===== src/rtl/cmp_pkg.sv =====
// Shared types and helpers for the sequential magnitude comparator.
package cmp_pkg;

    // Controller states: wait for operands, walk the chunks, present the result.
    typedef enum logic [1:0] {
        IDLE = 2'd0,
        RUN  = 2'd1,
        DONE = 2'd2
    } state_t;

    // Comparison result; exactly one flag is set while a result is valid.
    typedef struct packed {
        logic gt;
        logic eq;
        logic lt;
    } cmp_res_t;

    // Number of CHUNK-bit slices in a WIDTH-bit operand.
    function automatic int nchunk(input int width, input int chunk);
        return width / chunk;
    endfunction

endpackage


===== src/rtl/chunk_cmp.sv =====
// Combinational CHUNK-bit comparator. When sgn is set, the chunk is treated
// as the top slice of a two's-complement value: flipping its top bit on both
// sides turns signed order into plain unsigned order.
module chunk_cmp #(
    parameter int CHUNK = 4
) (
    input  logic [CHUNK-1:0] x,
    input  logic [CHUNK-1:0] y,
    input  logic             sgn,
    output logic             gt,
    output logic             eq,
    output logic             lt
);

    logic [CHUNK-1:0] x_m;
    logic [CHUNK-1:0] y_m;

    // Optional sign-bit flip followed by an unsigned compare.
    always_comb begin
        x_m = x;
        y_m = y;
        if (sgn) begin
            x_m[CHUNK-1] = ~x[CHUNK-1];
            y_m[CHUNK-1] = ~y[CHUNK-1];
        end
        gt = (x_m > y_m);
        eq = (x_m == y_m);
        lt = (x_m < y_m);
    end

endmodule


===== src/rtl/seq_mag_compare.sv =====
// Multi-cycle magnitude comparator: compares a and b CHUNK bits per cycle,
// MSB chunk first, stopping at the first unequal chunk.
// Build option: define SEQ_MAG_COMPARE_SIGNED_EN for two's-complement operands.
module seq_mag_compare
    import cmp_pkg::*;
#(
    parameter int WIDTH = 16,
    parameter int CHUNK = 4,
    localparam int NCHUNK = nchunk(WIDTH, CHUNK),
    localparam int CW     = $clog2(NCHUNK + 1)
) (
    input  logic             clk,
    input  logic             rst,
    input  logic             in_valid,
    output logic             in_ready,
    input  logic [WIDTH-1:0] a,
    input  logic [WIDTH-1:0] b,
    output logic             out_valid,
    input  logic             out_ready,
    output logic             gt,
    output logic             eq,
    output logic             lt,
    output logic [CW-1:0]    cycles
);

    localparam int IW = (NCHUNK > 1) ? $clog2(NCHUNK) : 1;

    if ((WIDTH % CHUNK) != 0) begin : g_width_check
        $error("seq_mag_compare: WIDTH (%0d) must be a multiple of CHUNK (%0d)", WIDTH, CHUNK);
    end

    state_t           state_q, state_d;
    logic [WIDTH-1:0] a_q, a_d;
    logic [WIDTH-1:0] b_q, b_d;
    logic [IW-1:0]    idx_q, idx_d;
    cmp_res_t         res_q, res_d;
    logic [CW-1:0]    cycles_q, cycles_d;

    // Slice the captured operands into chunks, index 0 being the MSB chunk.
    logic [CHUNK-1:0] a_chunk [NCHUNK];
    logic [CHUNK-1:0] b_chunk [NCHUNK];

    for (genvar gi = 0; gi < NCHUNK; gi++) begin : g_chunks
        assign a_chunk[gi] = a_q[WIDTH-1-gi*CHUNK -: CHUNK];
        assign b_chunk[gi] = b_q[WIDTH-1-gi*CHUNK -: CHUNK];
    end

    logic sgn;
    logic c_gt, c_eq, c_lt;

`ifdef SEQ_MAG_COMPARE_SIGNED_EN
    // Only the MSB chunk carries the sign.
    assign sgn = (idx_q == '0);
`else
    assign sgn = 1'b0;
`endif

    chunk_cmp #(
        .CHUNK (CHUNK)
    ) u_chunk_cmp (
        .x   (a_chunk[idx_q]),
        .y   (b_chunk[idx_q]),
        .sgn (sgn),
        .gt  (c_gt),
        .eq  (c_eq),
        .lt  (c_lt)
    );

    // State and datapath registers; reset discards any operation in flight.
    always_ff @(posedge clk or posedge rst) begin
        if (rst) begin
            state_q  <= IDLE;
            a_q      <= '0;
            b_q      <= '0;
            idx_q    <= '0;
            res_q    <= '0;
            cycles_q <= '0;
        end else begin
            state_q  <= state_d;
            a_q      <= a_d;
            b_q      <= b_d;
            idx_q    <= idx_d;
            res_q    <= res_d;
            cycles_q <= cycles_d;
        end
    end

    // Next-state logic: capture in IDLE, walk chunks in RUN, hold result in DONE.
    always_comb begin
        state_d  = state_q;
        a_d      = a_q;
        b_d      = b_q;
        idx_d    = idx_q;
        res_d    = res_q;
        cycles_d = cycles_q;

        unique case (state_q)
            IDLE: begin
                if (in_valid) begin
                    a_d     = a;
                    b_d     = b;
                    idx_d   = '0;
                    state_d = RUN;
                end
            end
            RUN: begin
                if (!c_eq) begin
                    res_d.gt = c_gt;
                    res_d.eq = 1'b0;
                    res_d.lt = c_lt;
                    cycles_d = CW'(idx_q) + CW'(1);
                    state_d  = DONE;
                end else if (idx_q == IW'(NCHUNK - 1)) begin
                    res_d.gt = 1'b0;
                    res_d.eq = 1'b1;
                    res_d.lt = 1'b0;
                    cycles_d = CW'(NCHUNK);
                    state_d  = DONE;
                end else begin
                    idx_d = idx_q + IW'(1);
                end
            end
            DONE: begin
                if (out_ready) begin
                    res_d   = '0;
                    state_d = IDLE;
                end
            end
            default: begin
                res_d   = '0;
                state_d = IDLE;
            end
        endcase
    end

    assign in_ready  = (state_q == IDLE);
    assign out_valid = (state_q == DONE);
    assign gt        = res_q.gt;
    assign eq        = res_q.eq;
    assign lt        = res_q.lt;
    assign cycles    = cycles_q;

endmodule


===== config.mk =====
export PLATFORM = asap7
export DESIGN_NAME = seq_mag_compare
export DESIGN_NICKNAME = d
export VERILOG_FILES = /design/src/rtl/cmp_pkg.sv /design/src/rtl/chunk_cmp.sv /design/src/rtl/seq_mag_compare.sv
export SDC_FILE = /design/constraint.sdc
export NUM_CORES = 1
export LEC_CHECK = 0
export ABC_AREA = 1
export BUFFER_PORTS_ARGS = -buffer_cell BUFx2_ASAP7_75t_R
export CELL_PAD_IN_SITES_DETAIL_PLACEMENT = 0
export CELL_PAD_IN_SITES_GLOBAL_PLACEMENT = 2
export CORE_ASPECT_RATIO = 0.75
export CORE_MARGIN = 0.5
export CORE_UTILIZATION = 39
export CORNER = BC
export CTS_BUF_LIST = BUFx8_ASAP7_75t_R
export DETAILED_ROUTE_END_ITERATION = 6
export GPL_ROUTABILITY_DRIVEN = 0
export PLACE_DENSITY_LB_ADDON = 0.1
export SLEW_MARGIN = 20
export SYNTH_ARGS = -nofsm -noshare
export SYNTH_HDL_FRONTEND = slang
export SYNTH_SLANG_ARGS = --single-unit

===== constraint.sdc =====
# times in ps, capacitances in fF
create_clock -name clk -period 272 [get_ports clk]
set_input_delay 40.8 -clock clk [delete_from_list [all_inputs] [get_ports clk]]
set_output_delay 40.8 -clock clk [all_outputs]
set_load 3 [all_outputs]

===== asap7_excerpts/config.mk =====
# Excerpt of asap7/config.mk
# A value set with ?= is a default, which the design's own settings replace.
export DONT_USE_CELLS          = *x1p*_ASAP7* *xp*_ASAP7*
export DONT_USE_CELLS          += SDF* ICG*
export IO_PLACER_H             ?= M4
export IO_PLACER_V             ?= M5
export MIN_ROUTING_LAYER       ?= M2
export MIN_CLK_ROUTING_LAYER   ?= M4
export MAX_ROUTING_LAYER       ?= M7

===== asap7_excerpts/tech.lef =====
# Excerpt of asap7/lef/asap7_tech_1x_201209.lef
LAYER M1
  TYPE ROUTING ;
  DIRECTION VERTICAL ;
  PITCH 0.036 ;
  WIDTH 0.018 ;
END M1
LAYER M2
  TYPE ROUTING ;
  DIRECTION HORIZONTAL ;
  WIDTH 0.018 ;
  PITCH 0.045 0.036 ;
END M2
LAYER M3
  TYPE ROUTING ;
  DIRECTION VERTICAL ;
  PITCH 0.036 ;
  WIDTH 0.018 ;
END M3
LAYER M4
  TYPE ROUTING ;
  DIRECTION HORIZONTAL ;
  PITCH 0.048 ;
  WIDTH 0.024 ;
END M4
LAYER M5
  TYPE ROUTING ;
  DIRECTION VERTICAL ;
  PITCH 0.048 ;
  WIDTH 0.024 ;
END M5
LAYER M6
  TYPE ROUTING ;
  DIRECTION HORIZONTAL ;
  PITCH 0.064 ;
  WIDTH 0.032 ;
END M6
LAYER M7
  TYPE ROUTING ;
  DIRECTION VERTICAL ;
  PITCH 0.064 ;
  WIDTH 0.032 ;
  TYPE ROUTING ;
  DIRECTION VERTICAL ;
END M7
# Excerpt of asap7/lef/asap7sc7p5t_28_R_1x_220121a.lef
SITE asap7sc7p5t
  CLASS CORE ;
  SIZE 0.054 BY 0.270 ;
END asap7sc7p5t

===== asap7_excerpts/setRC.tcl =====
# Excerpt of asap7/setRC.tcl
# Resistance in kohm and capacitance in fF, per um of wire. Final timing uses extracted values instead.
set_layer_rc -layer M2 -resistance 4.62311E-02 -capacitance 1.84542E-01
set_layer_rc -layer M3 -resistance 3.63251E-02 -capacitance 1.53955E-01
set_layer_rc -layer M4 -resistance 2.03083E-02 -capacitance 1.89434E-01
set_layer_rc -layer M5 -resistance 1.93005E-02 -capacitance 1.71593E-01
set_layer_rc -layer M6 -resistance 1.18619E-02 -capacitance 1.76146E-01
set_layer_rc -layer M7 -resistance 1.25311E-02 -capacitance 1.47030E-01
set_wire_rc -signal -resistance 3.23151E-02 -capacitance 1.73323E-01
set_wire_rc -clock -resistance 5.13971E-02 -capacitance 1.44549E-01

===== asap7_excerpts/cells.lib =====
/* Excerpt of the cell library that the flow read, with its values unchanged. It holds, for a
   selection of cell families, the type with the most total area after synthesis of run 1. Some
   cells of the worst setup path after synthesis of run 1 are included. Delay tables are given for
   some arcs of that path, cut to the rows and columns near its slews and loads. The other tables
   are samples, cut to their first index points. Units and nominal conditions, the same in each
   file, are given once. Everything else is left out. */
/* asap7/lib/NLDM/asap7sc7p5t_AO_RVT_FF_nldm_211120.lib.gz */
library (asap7sc7p5t_AO_RVT_FF_nldm_211120) {
  delay_model : table_lookup;
  capacitive_load_unit (1,ff);
  leakage_power_unit : "1pW";
  time_unit : "1ps";
  voltage_unit : "1V";
  nom_temperature : 0;
  nom_voltage : 0.77;
  operating_conditions (PVT_0P77V_0C) {
    process : 1;
    temperature : 0;
    voltage : 0.77;
  }
  lu_table_template (delay_template_7x7_x1) {
    variable_1 : input_net_transition;
    variable_2 : total_output_net_capacitance;
  }
  cell (AO21x1_ASAP7_75t_R) {
    area : 0.08748;
    leakage_power () {
      value : 82.0151;
    }
    pin (Y) {
      direction : output;
      function : "(A1 * A2) + (B)";
      max_capacitance : 46.08;
    }
    pin (A1) {
      direction : input;
      capacitance : 0.620008;
      rise_capacitance : 0.620008;
      fall_capacitance : 0.611597;
    }
    pin (A2) {
      direction : input;
      capacitance : 0.634173;
      rise_capacitance : 0.634173;
      fall_capacitance : 0.634001;
    }
    pin (B) {
      direction : input;
      capacitance : 0.634463;
      rise_capacitance : 0.626818;
      fall_capacitance : 0.634463;
    }
  }
  cell (AOI21x1_ASAP7_75t_R) {
    area : 0.11664;
    pin (Y) {
      direction : output;
      function : "(!A1 * !B) + (!A2 * !B)";
      max_capacitance : 23.04;
      timing () {
        related_pin : "A1";
        timing_sense : negative_unate;
        timing_type : combinational;
        cell_fall (delay_template_7x7_x1) {
          index_1 ("10, 20, 40");
          index_2 ("0.72, 1.44");
          values ( \
            "7.69023, 9.24866", \
            "9.59539, 11.6772", \
            "11.9973, 14.7353" \
          );
        }
      }
    }
    pin (A1) {
      direction : input;
      capacitance : 1.23979;
      rise_capacitance : 1.22328;
      fall_capacitance : 1.23979;
    }
    pin (A2) {
      direction : input;
      capacitance : 1.08977;
      rise_capacitance : 1.08884;
      fall_capacitance : 1.08977;
    }
    pin (B) {
      direction : input;
      capacitance : 1.24162;
      rise_capacitance : 1.24162;
      fall_capacitance : 1.23913;
    }
  }
}
/* asap7/lib/NLDM/asap7sc7p5t_INVBUF_RVT_FF_nldm_220122.lib.gz */
library (asap7sc7p5t_INVBUF_RVT_FF_nldm_211120) {
  lu_table_template (delay_template_7x7_x1) {
    variable_1 : input_net_transition;
    variable_2 : total_output_net_capacitance;
  }
  cell (BUFx6f_ASAP7_75t_R) {
    area : 0.1458;
    pin (Y) {
      direction : output;
      function : "A";
      max_capacitance : 184.32;
      timing () {
        related_pin : "A";
        timing_sense : positive_unate;
        timing_type : combinational;
        cell_fall (delay_template_7x7_x1) {
          index_1 ("5, 10, 20");
          index_2 ("2.88, 5.76, 11.52, 23.04");
          values ( \
            "11.6621, 13.293, 16.0337, 20.8956", \
            "13.3651, 14.9841, 17.745, 22.5971", \
            "16.4406, 18.0847, 20.795, 25.6444" \
          );
        }
      }
    }
    pin (A) {
      direction : input;
      capacitance : 1.33316;
      rise_capacitance : 1.33316;
      fall_capacitance : 1.32962;
    }
  }
}
/* asap7/lib/NLDM/asap7sc7p5t_SIMPLE_RVT_FF_nldm_211120.lib.gz */
library (asap7sc7p5t_SIMPLE_RVT_FF_nldm_250407) {
  lu_table_template (delay_template_7x7) {
    variable_1 : input_net_transition;
    variable_2 : total_output_net_capacitance;
  }
  cell (NAND2x1_ASAP7_75t_R) {
    area : 0.08748;
    pin (Y) {
      direction : output;
      function : "(!A) + (!B)";
      max_capacitance : 46.08;
      timing () {
        related_pin : "B";
        timing_sense : negative_unate;
        timing_type : combinational;
        cell_rise (delay_template_7x7) {
          index_1 ("5, 10, 20, 40");
          index_2 ("0.72, 1.44, 2.88");
          values ( \
            "6.22961, 8.31209, 12.2772", \
            "7.80387, 9.91639, 13.8902", \
            "10.0462, 12.84, 17.2648", \
            "13.3297, 16.99, 22.7989" \
          );
        }
      }
    }
    pin (A) {
      direction : input;
      capacitance : 1.07898;
      rise_capacitance : 1.07898;
      fall_capacitance : 1.04531;
    }
    pin (B) {
      direction : input;
      capacitance : 1.08055;
      rise_capacitance : 1.07894;
      fall_capacitance : 1.08055;
    }
  }
  cell (NOR2x1_ASAP7_75t_R) {
    area : 0.08748;
    cell_leakage_power : 45.8729;
    leakage_power () {
      value : 45.8729;
    }
    pin (Y) {
      direction : output;
      function : "(!A * !B)";
      max_capacitance : 46.08;
    }
    pin (A) {
      direction : input;
      capacitance : 1.08944;
      rise_capacitance : 1.05275;
      fall_capacitance : 1.08944;
    }
    pin (B) {
      direction : input;
      capacitance : 1.10419;
      rise_capacitance : 1.10419;
      fall_capacitance : 1.10223;
    }
  }
  cell (NOR2x2_ASAP7_75t_R) {
    area : 0.1458;
    pin (Y) {
      direction : output;
      function : "(!A * !B)";
      max_capacitance : 92.16;
      timing () {
        related_pin : "A";
        timing_sense : negative_unate;
        timing_type : combinational;
        cell_fall (delay_template_7x7) {
          index_1 ("5, 10, 20");
          index_2 ("5.76, 11.52");
          values ( \
            "12.1946, 18.9811", \
            "13.7471, 20.5541", \
            "16.8879, 23.7455" \
          );
        }
      }
    }
    pin (A) {
      direction : input;
      capacitance : 2.10831;
      rise_capacitance : 2.03878;
      fall_capacitance : 2.10831;
    }
    pin (B) {
      direction : input;
      capacitance : 2.22658;
      rise_capacitance : 2.22658;
      fall_capacitance : 2.22236;
    }
  }
}
/* asap7/lib/NLDM/asap7sc7p5t_SEQ_RVT_FF_nldm_220123.lib */
library (asap7sc7p5t_SEQ_RVT_FF_nldm_220123) {
  power_lut_template (passive_power_template_7x1) {
    variable_1 : input_transition_time;
  }
  cell (DFFASRHQNx1_ASAP7_75t_R) {
    area : 0.37908;
    leakage_power () {
      value : 190.671;
    }
    pin (QN) {
      direction : output;
      function : "IQN";
      max_capacitance : 46.08;
    }
    pin (CLK) {
      direction : input;
      capacitance : 0.503152;
      rise_capacitance : 0.503152;
      fall_capacitance : 0.502958;
      internal_power () {
        when : "(!D * !RESETN * !SETN * !QN)";
        rise_power (passive_power_template_7x1) {
          index_1 ("5, 10");
          values ( \
            "0.3345, 0.32966" \
          );
        }
      }
    }
    pin (D) {
      direction : input;
      capacitance : 0.623429;
      rise_capacitance : 0.623429;
      fall_capacitance : 0.620511;
    }
    pin (RESETN) {
      direction : input;
      capacitance : 0.802909;
      rise_capacitance : 0.802909;
      fall_capacitance : 0.800303;
    }
    pin (SETN) {
      direction : input;
      capacitance : 1.16446;
      rise_capacitance : 1.16211;
      fall_capacitance : 1.16446;
    }
    ff (IQN,IQNN) {
      clear : "!SETN";
      clocked_on : "CLK";
      next_state : "!D";
      preset : "!RESETN";
    }
  }
}

[Use of the excerpt's cells after synthesis of run 1]
Instances and area
  DFFASRHQNx1: number 42, area of all instances 15.921 µm²
  NOR2x1: number 59, area of all instances 5.161 µm²
  AO21x1: number 34, area of all instances 2.974 µm²
  NAND2x1: number 23, area of all instances 2.012 µm²
  AOI21x1: number 6, area of all instances 0.700 µm²
  BUFx6f: number 4, area of all instances 0.583 µm²
  NOR2x2: number 3, area of all instances 0.437 µm²
  types not in the excerpt (18): number 83, area of all instances 7.596 µm²
  all cells: number 254, area of all instances 35.386 µm²

[Cell delays on the worst setup path before layout of run 1]
No wires, ideal clock.
Launch
  path type: reg2reg
  clock arrival at the launching flip-flop: 0.0 ps
Arc by arc
  DFFASRHQNx1: pins CLK->QN, edge in and out rise->fall, input slew 0.0 ps, load 1.33 fF, arc delay 38.3 ps, output arrival 38.3 ps
  BUFx6f: pins A->Y, edge in and out fall->fall, input slew 18.3 ps, load 8.11 fF, arc delay 18.7 ps, output arrival 57.0 ps
  BUFx6f: pins A->Y, edge in and out fall->fall, input slew 10.6 ps, load 10.56 fF, arc delay 17.5 ps, output arrival 74.4 ps
  NAND2x1: pins A->Y, edge in and out fall->rise, input slew 12.4 ps, load 1.22 fF, arc delay 11.6 ps, output arrival 86.0 ps
  AOI21x1: pins A1->Y, edge in and out rise->fall, input slew 13.6 ps, load 1.10 fF, arc delay 9.3 ps, output arrival 95.3 ps
  NOR2x1: pins B->Y, edge in and out fall->rise, input slew 11.3 ps, load 3.24 fF, arc delay 14.6 ps, output arrival 109.9 ps
  XOR2x2: pins A->Y, edge in and out rise->fall, input slew 22.5 ps, load 2.04 fF, arc delay 25.2 ps, output arrival 135.1 ps
  NAND2x2: pins A->Y, edge in and out fall->rise, input slew 10.2 ps, load 4.71 fF, arc delay 14.0 ps, output arrival 149.1 ps
  NOR2x2: pins A->Y, edge in and out rise->fall, input slew 19.6 ps, load 5.82 fF, arc delay 16.8 ps, output arrival 165.9 ps
  AOI21x1: pins A2->Y, edge in and out fall->rise, input slew 20.8 ps, load 2.84 fF, arc delay 16.8 ps, output arrival 182.7 ps
  NAND2x1: pins B->Y, edge in and out rise->fall, input slew 25.6 ps, load 1.08 fF, arc delay 9.3 ps, output arrival 192.0 ps
  NAND2x1: pins B->Y, edge in and out fall->rise, input slew 12.1 ps, load 0.62 fF, arc delay 8.0 ps, output arrival 199.9 ps
At the end point
  data arrival time: 199.9 ps
  data required time: 257.0 ps
  setup slack: 57.0 ps

==> results.txt, run 1 <==
DP Cell Count: 393
largest net degree at the start of global routing: 43
Worst Path Max Fanout: 8
number of buffers added by the clock tree synthesis step: 5
unique cell type count in the Yosys netlist: 25
post-placement worst setup slack: 36.0 ps
kind of end point of the critical path: register
synth top area cells: DFFASRHQNx1_ASAP7_75t_R 45%, NOR2x1_ASAP7_75t_R 15%, AO21x1_ASAP7_75t_R 8.4%
starting density of the core: 0.400
TritonRoute pass-1 iters: 2
clock tree buffer depth: 2
wire length of the first global-routing pass: 1.03 mm
clock latency of the later-clocked register in the worst-skew pair: 37 ps
average footprint of a synthesized cell: 0.139 sq um
clock period minus final worst setup slack: 237 ps
library cell with the largest summed area after synthesis: DFFASRHQNx1_ASAP7_75t_R
Max Clk Rate: 4220 MHz
aggregate global routing overflow: 0
slew at the pin closest to its max-slew limit: 105 ps
routed length on M2: 281 um
worst rel slew slack: 0.671
most instantiated cells after synthesis: 59 x NOR2x1_ASAP7_75t_R, 42 x DFFASRHQNx1_ASAP7_75t_R, 34 x AO21x1_ASAP7_75t_R, 25 x INVx1_ASAP7_75t_R, 23 x NAND2x1_ASAP7_75t_R
# fillers: 513
area taken by flip-flops and latches: 15.9 sq um
Core Footprint: 88.4 sq um
max-cap violation count: 0
clock transition at the registers of the reported paths: 14 ps
top-count cell post-synth: NOR2x1_ASAP7_75t_R
path type of the worst min-delay path: primary input to register
Setup TNS: 0 ps
final worst setup slack: 35.3 ps
run status: finished clean
routed length on M3: 267 um
netlist area before placement: 35.4 sq um
count of mapped cells out of synthesis: 254
Die W: 12.0 um
clock tree from TritonCTS: built
number of synthesized register bits: 42
cell leakage power: 19.8 nW
sequential element share of the synthesized area: 0.450
number of gates given a new drive strength after cts: 0
via count of the first global-routing pass: 2259
final setup fails: 0
cts-stage hold buffer count: 0
crit path DAT: 260 ps
Total GRT Usage: 0.0716
number of buffers inserted by port buffering: 43
clock net sink count: 42
antenna diode count: 0
Worst Path Required: 295 ps
Post-CTS Setup Repair Bufs: 0
wirelength, routed: 593 um
power per cell area: 33800 nW/um^2
routed wire length on M4: 32 um
async set-reset flop share out of synthesis: 1.00
final standard cell count with taps included and fillers excluded: 400
vias after detailed routing: 2230
cell at the root of the clock tree: BUFx8_ASAP7_75t_R
Die H: 9.25 um
violation count after the first detailed-routing iteration: 21
final count of pins violating max slew: 0
Vias per Instance: 5.58
worst-case clock skew: 2.67 ps
hold slack: 14.9 ps
share of the synthesized area in the top cell type: 0.450
multi-input gate area in the final layout: 16.8 sq um
flip-flop cell with the highest count after synthesis: DFFASRHQNx1_ASAP7_75t_R
Post-DRT Antenna Nets: 0
die footprint: 111 sq um
detailed-route wire length per cell: 1.48 um
share of the clock period used by the worst path: 0.870
maximum vdd drop: 9840 uV
Row Count: 30
final net count: 376
htree depth: 2
crit start category: register
final count of hold timing violations: 0
Crit Path Class: register to register
RSZ-0062 raised after global routing: false
number of design rule violations left after detail routing: 0
area growth from synthesis to final layout: 19.8%
placed wire-length estimate: 448 um
share of post-route cells with drive strength above 1: 0.244
top-level I/O count: 44
number of warnings printed during yosys synthesis: 1
==> cell usage in the layout, fill, tap and decap left out <==
cell type                instances
AO21x1_ASAP7_75t_R              34
AND3x2_ASAP7_75t_R               1
AND2x2_ASAP7_75t_R               8
BUFx8_ASAP7_75t_R                5
NOR3x1_ASAP7_75t_R               1
NOR2x1_ASAP7_75t_R              59
DFFASRHQNx1_ASAP7_75t_R         42
OR2x2_ASAP7_75t_R                2
BUFx2_ASAP7_75t_R               43
INVx4_ASAP7_75t_R                1
INVx1_ASAP7_75t_R               25
NAND2x2_ASAP7_75t_R              2
NAND3x1_ASAP7_75t_R              2
MAJx2_ASAP7_75t_R                1
OAI22x1_ASAP7_75t_R              1
AND3x1_ASAP7_75t_R               1
TIEHIx1_ASAP7_75t_R             42
XOR2x2_ASAP7_75t_R               5
NOR2x2_ASAP7_75t_R               3
AOI21x1_ASAP7_75t_R              6
BUFx3_ASAP7_75t_R                7
BUFx6f_ASAP7_75t_R               1
OAI21x1_ASAP7_75t_R             21
INVx2_ASAP7_75t_R                3
NAND2x1_ASAP7_75t_R             23
OA21x2_ASAP7_75t_R               1
==> logic make-up after synthesis <==
group           share of synthesized area
other cells                       0.00124
simple gates                        0.267
buf+inv                            0.0758
fa+ha+maj                         0.00371
flops                               0.450
xor+xnor                           0.0227
compound gates                      0.180
==> path summary, 6_finish.rpt <==
path                                 from         end  slack, ps  depth (start not counted)
worst max-delay path             idx_q[0]    idx_q[1]         35                         10
worst min-delay path                 b[5]  b_chunk[5]         15                          2
worst max register to register   idx_q[0]    idx_q[1]         35                         10
worst min register to register  cycles[2]   cycles[2]         38                          1
max in group asynchronous             rst   cycles[2]        212                          3
min in group asynchronous             rst  b_chunk[9]         29                          3
==> flip-flops by register name (all words and copies together) (netlist names) <==
register,cells
cycles,3
a_chunk,16
b_chunk,16
eq,1
gt,1
lt,1
idx_q,2
state_q,2
==> routing by layer <==
layer	up-vias	part of all wire	GRT usage
M3	77	0.45	0.130
M7	-	0	0
M1	919	-	-
M4	24	0.054	0.0226
M2	1210	0.47	0.183
M6	0	0	0
M5	0	0.020	0.0176
==> critical path, stage by stage, from the launching register on <==
cell and delay [ps]:
DFFASRHQNx1_ASAP7_75t_R 56, BUFx3_ASAP7_75t_R 27, NAND2x1_ASAP7_75t_R 14, AOI21x1_ASAP7_75t_R 10, NOR2x1_ASAP7_75t_R 16, XOR2x2_ASAP7_75t_R 26, NAND2x2_ASAP7_75t_R 14, NOR2x2_ASAP7_75t_R 17
AOI21x1_ASAP7_75t_R 18, NAND2x1_ASAP7_75t_R 11, NAND2x1_ASAP7_75t_R 9
==> report_power, final <==
group          internal, mW  leakage (nW)  switching [mW]
Clock                0.0858         0.826          0.0776
Sequential            0.372          4.74          0.0904
Combinational         0.351          14.2           0.456
==> cell type report <==
class / instances / share of cell area
Timing Repair Buffer: 51 / 0.0918
Clock inverter: 2 / 0.00275
Tie cell: 42 / 0.0433
Tap cell: 60 / 0.0413
Multi-Input combinational cell: 171 / 0.395
Inverter: 27 / 0.0292
Clock buffer: 5 / 0.0206
Sequential cell: 42 / 0.376
==> per-stage QoR <==
stage	util	instance area [sq um]	power [mW]
after global routing	0.480	42.4	1.49
after detailed placement	0.468	41.4	1.28
after floorplan	-	37.2	1.21
after global placement	0.468	41.4	1.28
final	0.480	42.4	1.43
after CTS	0.480	42.4	1.45
Power figures use the tool's default switching activity.
==> run 2: changes to the inputs <==
ABC_AREA = not set   (was 1)
CTS_BUF_LIST = BUFx4_ASAP7_75t_R BUFx8_ASAP7_75t_R   (was BUFx8_ASAP7_75t_R)
==> run 2 against run 1 <==
Net effect:
- worst hold slack got worse by 5.7 ps
- design area decreased by 4.8%
- clock power decreased by 11%
- register-to-register slack got worse by 24 ps
- via count decreased by 0.36%
- routed wire length increased by 2.5%
- synthesized area decreased by 5.1%
- clock skew decreased by 0.17 ps
- largest power group unchanged
==> results.txt, run 2 <==
Clk pwr share: 0.112
clock net sink count: 42
sequential element share of the synthesized area: 0.474
TritonRoute pass-1 iters: 3
clock transition at the registers of the reported paths: 18 ps
Register-to-Register Path Depth: 8
Die H: 9.04 um
final count of hold timing violations: 0
worst-case clock skew: 2.49 ps
aggregate global routing overflow: 0
async set-reset flop share out of synthesis: 1.00
library cell with the largest summed area after synthesis: DFFASRHQNx1_ASAP7_75t_R
endpoint of the worst register-to-register path: idx_q[1]
synth top area cells: DFFASRHQNx1_ASAP7_75t_R 47%, OA21x2_ASAP7_75t_R 9.7%, NAND2x1_ASAP7_75t_R 8.3%
Sw Pwr: 0.472 mW
Worst Min Path Start: b[3]
DP Cell Count: 357
power per cell area: 32200 nW/um^2
placed wire-length estimate: 442 um
Int Pwr: 0.827 mW
Core Footprint: 83.3 sq um
crit start category: register
via count of the first global-routing pass: 2054
sequential fraction of design power: 0.352
crit path DAT: 290 ps
Worst Path Max Fanout: 22
RSZ-0062 raised after global routing: false
Crit Reg-Reg Startpoint: idx_q[1]
fraction of power spent switching nets: 0.363
detailed-route wire length per cell: 1.67 um
Total GRT Usage: 0.0747
wire length of the first global-routing pass: 969 um
Crit path max-delay family: compound AO/OA/AOI/OAI gates
worst path cell trace: BUFx6f, NAND2x1, OA211x2, AO21x1, XOR2x2, AND4x2, AO32x1, AO32x2
Crit Path Class: register to register
number of warnings printed during yosys synthesis: 1
maximum vdd drop: 9780 uV
antenna diode count: 0
longest individual stage delay on the worst path: 54 ps
slew at the pin closest to its max-slew limit: 98.4 ps
worst rel slew slack: 0.692
share of the synthesized area in the top cell type: 0.474
final standard cell count with taps included and fillers excluded: 365
largest net degree at the start of global routing: 43
share of power burned in combinational logic: 0.536
starting density of the core: 0.403
Max Clk Rate: 3840 MHz
vias after detailed routing: 2222
Reg2Reg Setup Slack: 12 ps
number of design rule violations left after detail routing: 0
sink of the worst hold path: b_chunk[3]
netlist area before placement: 33.6 sq um
Post-DRT Antenna Nets: 0
top-count cell post-synth: DFFASRHQNx1_ASAP7_75t_R
hold slack: 9.15 ps
clock latency of the later-clocked register in the worst-skew pair: 42 ps
share of post-route cells with drive strength above 1: 0.423
die footprint: 106 sq um
cell leakage power: 19.3 nW
final setup fails: 0
most instantiated cells after synthesis: 42 x DFFASRHQNx1_ASAP7_75t_R, 32 x NAND2x1_ASAP7_75t_R, 32 x OA21x2_ASAP7_75t_R, 24 x INVx1_ASAP7_75t_R, 16 x AO21x1_ASAP7_75t_R
kind of end point of the critical path: register
cell count of the worst hold path: 3
Vias per Instance: 6.09
violation count after the first detailed-routing iteration: 34
average footprint of a synthesized cell: 0.152 sq um
wirelength, routed: 608 um
Post-CTS Setup Repair Bufs: 0
cell at the root of the clock tree: BUFx4_ASAP7_75t_R
run status: finished clean
# fillers: 475
number of synthesized register bits: 42
htree depth: 2
cell with the biggest individual delay on the critical path: DFFASRHQNx1_ASAP7_75t_R
final net count: 342
flip-flop cell with the highest count after synthesis: DFFASRHQNx1_ASAP7_75t_R
share of the clock period used by the worst path: 0.957
final count of pins violating max slew: 0
top-level I/O count: 44
Critical path buffers and inverters: 1
Die W: 11.7 um
max-cap violation count: 0
count of mapped cells out of synthesis: 221
area growth from synthesis to final layout: 20.2%
top library cells by usage in the layout, fill and taps aside: 43 x BUFx2_ASAP7_75t_R, 42 x DFFASRHQNx1_ASAP7_75t_R, 42 x TIEHIx1_ASAP7_75t_R
Row Count: 29
clock period minus final worst setup slack: 260 ps
clock tree buffer depth: 2
unique cell type count in the Yosys netlist: 31
path type of the worst min-delay path: primary input to register
number of buffers inserted by port buffering: 43
number of buffers added by the clock tree synthesis step: 5
clock tree from TritonCTS: built
Worst Path Required: 302 ps
leading cell type in the layout, fill and taps excluded: BUFx2_ASAP7_75t_R
Setup TNS: 0 ps
-- run 2: layout make-up --
type	instances	area, sq um	share of cell area
clock buffer	7	0.787	0.0195
clock inverter	1	0.0583	0.00145
inverter	25	1.11	0.0275
multi-input combinational	139	15.1	0.373
sequential	42	15.9	0.395
tap	58	1.69	0.0419
tie	42	1.84	0.0455
timing repair buffer	51	3.89	0.0965
-- run 2: worst max-delay path by stage --
stage                     startpoint  endpoint  slack, ps  depth (start not counted)
after global routing        idx_q[0]  idx_q[1]          7                          7
after CTS                   idx_q[1]  idx_q[1]          7                          8
after global placement      idx_q[1]  idx_q[1]         12                          8
after detailed placement    idx_q[1]  idx_q[1]          9                          8
final                       idx_q[1]  idx_q[1]         12                          8
after floorplan             idx_q[1]  idx_q[1]         15                         10
-- run 2: metal layers --
metal,global-route usage,up-vias,routed length (um),part of all wire
M2,0.199,1228,291,0.48
M3,0.130,103,259,0.43
M4,0.0241,22,47,0.077
M1,-,869,-,-
M5,0.0144,0,10,0.016
M7,0,-,0,0
M6,0,0,0,0
-- run 2: tightest hold or removal path: stages --
cell	delay [ps]
BUFx2_ASAP7_75t_R	11
NOR2x1_ASAP7_75t_R	7
AOI21x1_ASAP7_75t_R	5
-- run 2: power groups by stage --
stage / registers, mW / clock network, mW / logic [mW]
floorplan: 0.453 / 0 / 0.648
global placement: 0.467 / 0 / 0.694
detailed placement: 0.465 / 0 / 0.697
CTS: 0.459 / 0.149 / 0.698
global route: 0.464 / 0.153 / 0.727
finish: 0.458 / 0.145 / 0.697
-- run 2: kinds of logic (layout without fill, tap and decap cells) --
family                     after synthesis  after routing  share of synthesized area
and+or+nand+nor                         54             54                      0.145
DFF                                     42             42                      0.474
xor gates and xnor gates                 4              4                     0.0191
buffers and inverters                   39             84                     0.0764
adders and majority gates                2              2                    0.00782
AOI/OAI and AO/OA                       79             79                      0.276
other                                    1             42                    0.00130
-- run 2: repair_timing --
action,CTS,global route
hold buffers,0,0
setup endpoints to repair,0,1
resized for setup,0,1
-- run 2: metrics by stage --
| stage | power (mW) | worst slack [ps] | area (sq um) | utilization |
|---|---|---|---|---|
| after CTS | 1.31 | 6.94 | 40.3 | 0.484 |
| after global routing | 1.34 | 6.61 | 40.4 | 0.485 |
| final | 1.30 | 11.7 | 40.4 | 0.485 |
| after detailed placement | 1.16 | 8.56 | 39.5 | 0.474 |
| after floorplan | 1.10 | 14.7 | 35.4 | - |
| after global placement | 1.16 | 12.0 | 39.5 | 0.474 |
==> run 3: changes to the inputs <==
BUFFER_PORTS_ARGS = not set   (was -buffer_cell BUFx2_ASAP7_75t_R)
CORE_ASPECT_RATIO = 2   (was 0.75)
CORE_UTILIZATION = 44   (was 39)
DONT_BUFFER_PORTS = 1   (was not set)
==> run 3 against run 2 <==
Net effect:
- critical path depth unchanged
- highest routed layer unchanged
- non-clock buffer count down 10
- combinational power down 0.6%
- clock power down 9%
- die area down 9.5%
- design area up 0.33%
- count of clock-buffer cells in the layout unchanged
- core utilization up 6.2 points
==> results.txt, run 3 (synthesis gave the netlist of run 2 again) <==
Row Count: 45
RSZ-0062 raised after global routing: false
number of gates given a new drive strength after cts: 0
Worst Path Required: 302 ps
total power: 1.28 mW
final standard cell utilization of the core: 0.546
final count of hold timing violations: 0
Die W: 7.18 um
vias after detailed routing: 2153
largest net degree at the start of global routing: 43
most used routing layer in global routing: M3
antenna diode count: 0
Crit Reg-Reg Startpoint: idx_q[1]
detailed-route wire length per cell: 1.59 um
worst-case clock skew: 2.22 ps
share of post-route cells with drive strength above 1: 0.399
global routing usage on M2: 0.150
wire length of the first global-routing pass: 1.01 mm
wirelength, routed: 613 um
DP Cell Count: 347
clock latency of the later-clocked register in the worst-skew pair: 42 ps
Max Clk Rate: 3830 MHz
power per cell area: 31600 nW/um^2
final count of pins violating max slew: 0
top-level I/O count: 44
starting density of the core: 0.453
Vias per Instance: 5.58
clock tree buffer depth: 2
TritonRoute pass-1 iters: 4
top library cells by usage in the layout, fill and taps aside: 42 x DFFASRHQNx1_ASAP7_75t_R, 42 x TIEHIx1_ASAP7_75t_R, 32 x NAND2x1_ASAP7_75t_R, 32 x OA21x2_ASAP7_75t_R, 32 x BUFx2_ASAP7_75t_R
path type of the worst min-delay path: primary input to register
slew at the pin closest to its max-slew limit: 98.4 ps
final setup fails: 0
via count of the first global-routing pass: 2286
number of buffers inserted by port buffering: 0
Core Footprint: 74.1 sq um
cell at the root of the clock tree: BUFx4_ASAP7_75t_R
die footprint: 95.8 sq um
kind of end point of the critical path: register
final standard cell count with taps included and fillers excluded: 386
clock transition at the registers of the reported paths: 17 ps
Crit Path Class: register to register
worst rel slew slack: 0.692
run status: finished clean
final net count: 332
max-cap violation count: 0
crit path DAT: 291 ps
htree depth: 2
Worst Min Path Start: out_ready
number of design rule violations left after detail routing: 0
timing startpoint of the critical path: idx_q[1]
crit start category: register
Setup TNS: 0 ps
violation count after the first detailed-routing iteration: 27
# fillers: 454
Post-DRT Antenna Nets: 0
number of buffers added by the clock tree synthesis step: 5
GR M3 Demand/Resource: 0.212
cell leakage power: 18.8 nW
clock net sink count: 42
clock period minus final worst setup slack: 261 ps
Total GRT Usage: 0.0883
M4 GRT Util: 0.0238
maximum vdd drop: 5570 uV
clock tree from TritonCTS: built
share of the clock period used by the worst path: 0.959
multi-input gate area in the final layout: 15.0 sq um
Worst Path Max Fanout: 13
Post-CTS Setup Repair Bufs: 0
Die H: 13.4 um
aggregate global routing overflow: 0
area taken by flip-flops and latches: 15.9 sq um
placed wire-length estimate: 452 um
area growth from synthesis to final layout: 20.6%
==> run 3: path summary, 6_finish.rpt <==
| path | endpoint | slack, ps | depth (start not counted) |
|---|---|---|---|
| worst max-delay path | idx_q[1] | 11 | 8 |
| worst min-delay path | state_q[1] | 3 | 2 |
| worst max register to register | idx_q[1] | 11 | 8 |
| worst min register to register | cycles[1] | 39 | 1 |
| max in group asynchronous | b_chunk[5] | 233 | 2 |
| min in group asynchronous | cycles[0] | 13 | 2 |
==> run 3: per-stage QoR <==
stage	setup slack, ps	instance area, sq um	hold WS [ps]
2_1_floorplan	14.7	35.4	37.3
3_3_place_gp	14.4	37.4	38.5
3_5_place_dp	13.1	37.4	38.8
4_1_cts	11.7	40.5	2.74
5_1_grt	5.92	40.5	1.59
6_report	11.1	40.5	3.39
==> run 3: what timing repair did <==
item	CTS	global route
hold endpoints to repair	32	0
endpoints found under the setup margin	0	0
hold buffers	32	0
==> run 3: area by class of cell <==
type                    count  area share
flip-flops and latches     42       0.393
multi-input cells         139       0.372
repair buffers             41      0.0799
well taps                  90      0.0648
tie cells                  42      0.0454
inverters                  25      0.0274
clock buffers               7      0.0176
==> run 3: critical path, stage by stage (launching register included) <==
cell	delay, ps
DFFASRHQNx1_ASAP7_75t_R	52
BUFx3_ASAP7_75t_R	28
NAND2x1_ASAP7_75t_R	7
OA211x2_ASAP7_75t_R	26
AO21x1_ASAP7_75t_R	21
XOR2x2_ASAP7_75t_R	25
AND4x1_ASAP7_75t_R	38
AO32x1_ASAP7_75t_R	29
AO32x2_ASAP7_75t_R	23
==> run 3: layer usage <==
| metal | up-vias | wire length (um) |
|---|---|---|
| M1 | 848 | - |
| M2 | 1195 | 197 |
| M3 | 78 | 362 |
| M4 | 32 | 27 |
| M5 | 0 | 25 |
| M6 | 0 | 0 |
| M7 | - | 0 |
==> run 3: report_power, final <==
part | total, mW | switching (mW) | internal, mW
Sequential | 0.456 | 0.0736 | 0.383
Clock | 0.132 | 0.0700 | 0.0615
Combinational | 0.693 | 0.322 | 0.371
Total | 1.28 | 0.466 | 0.815
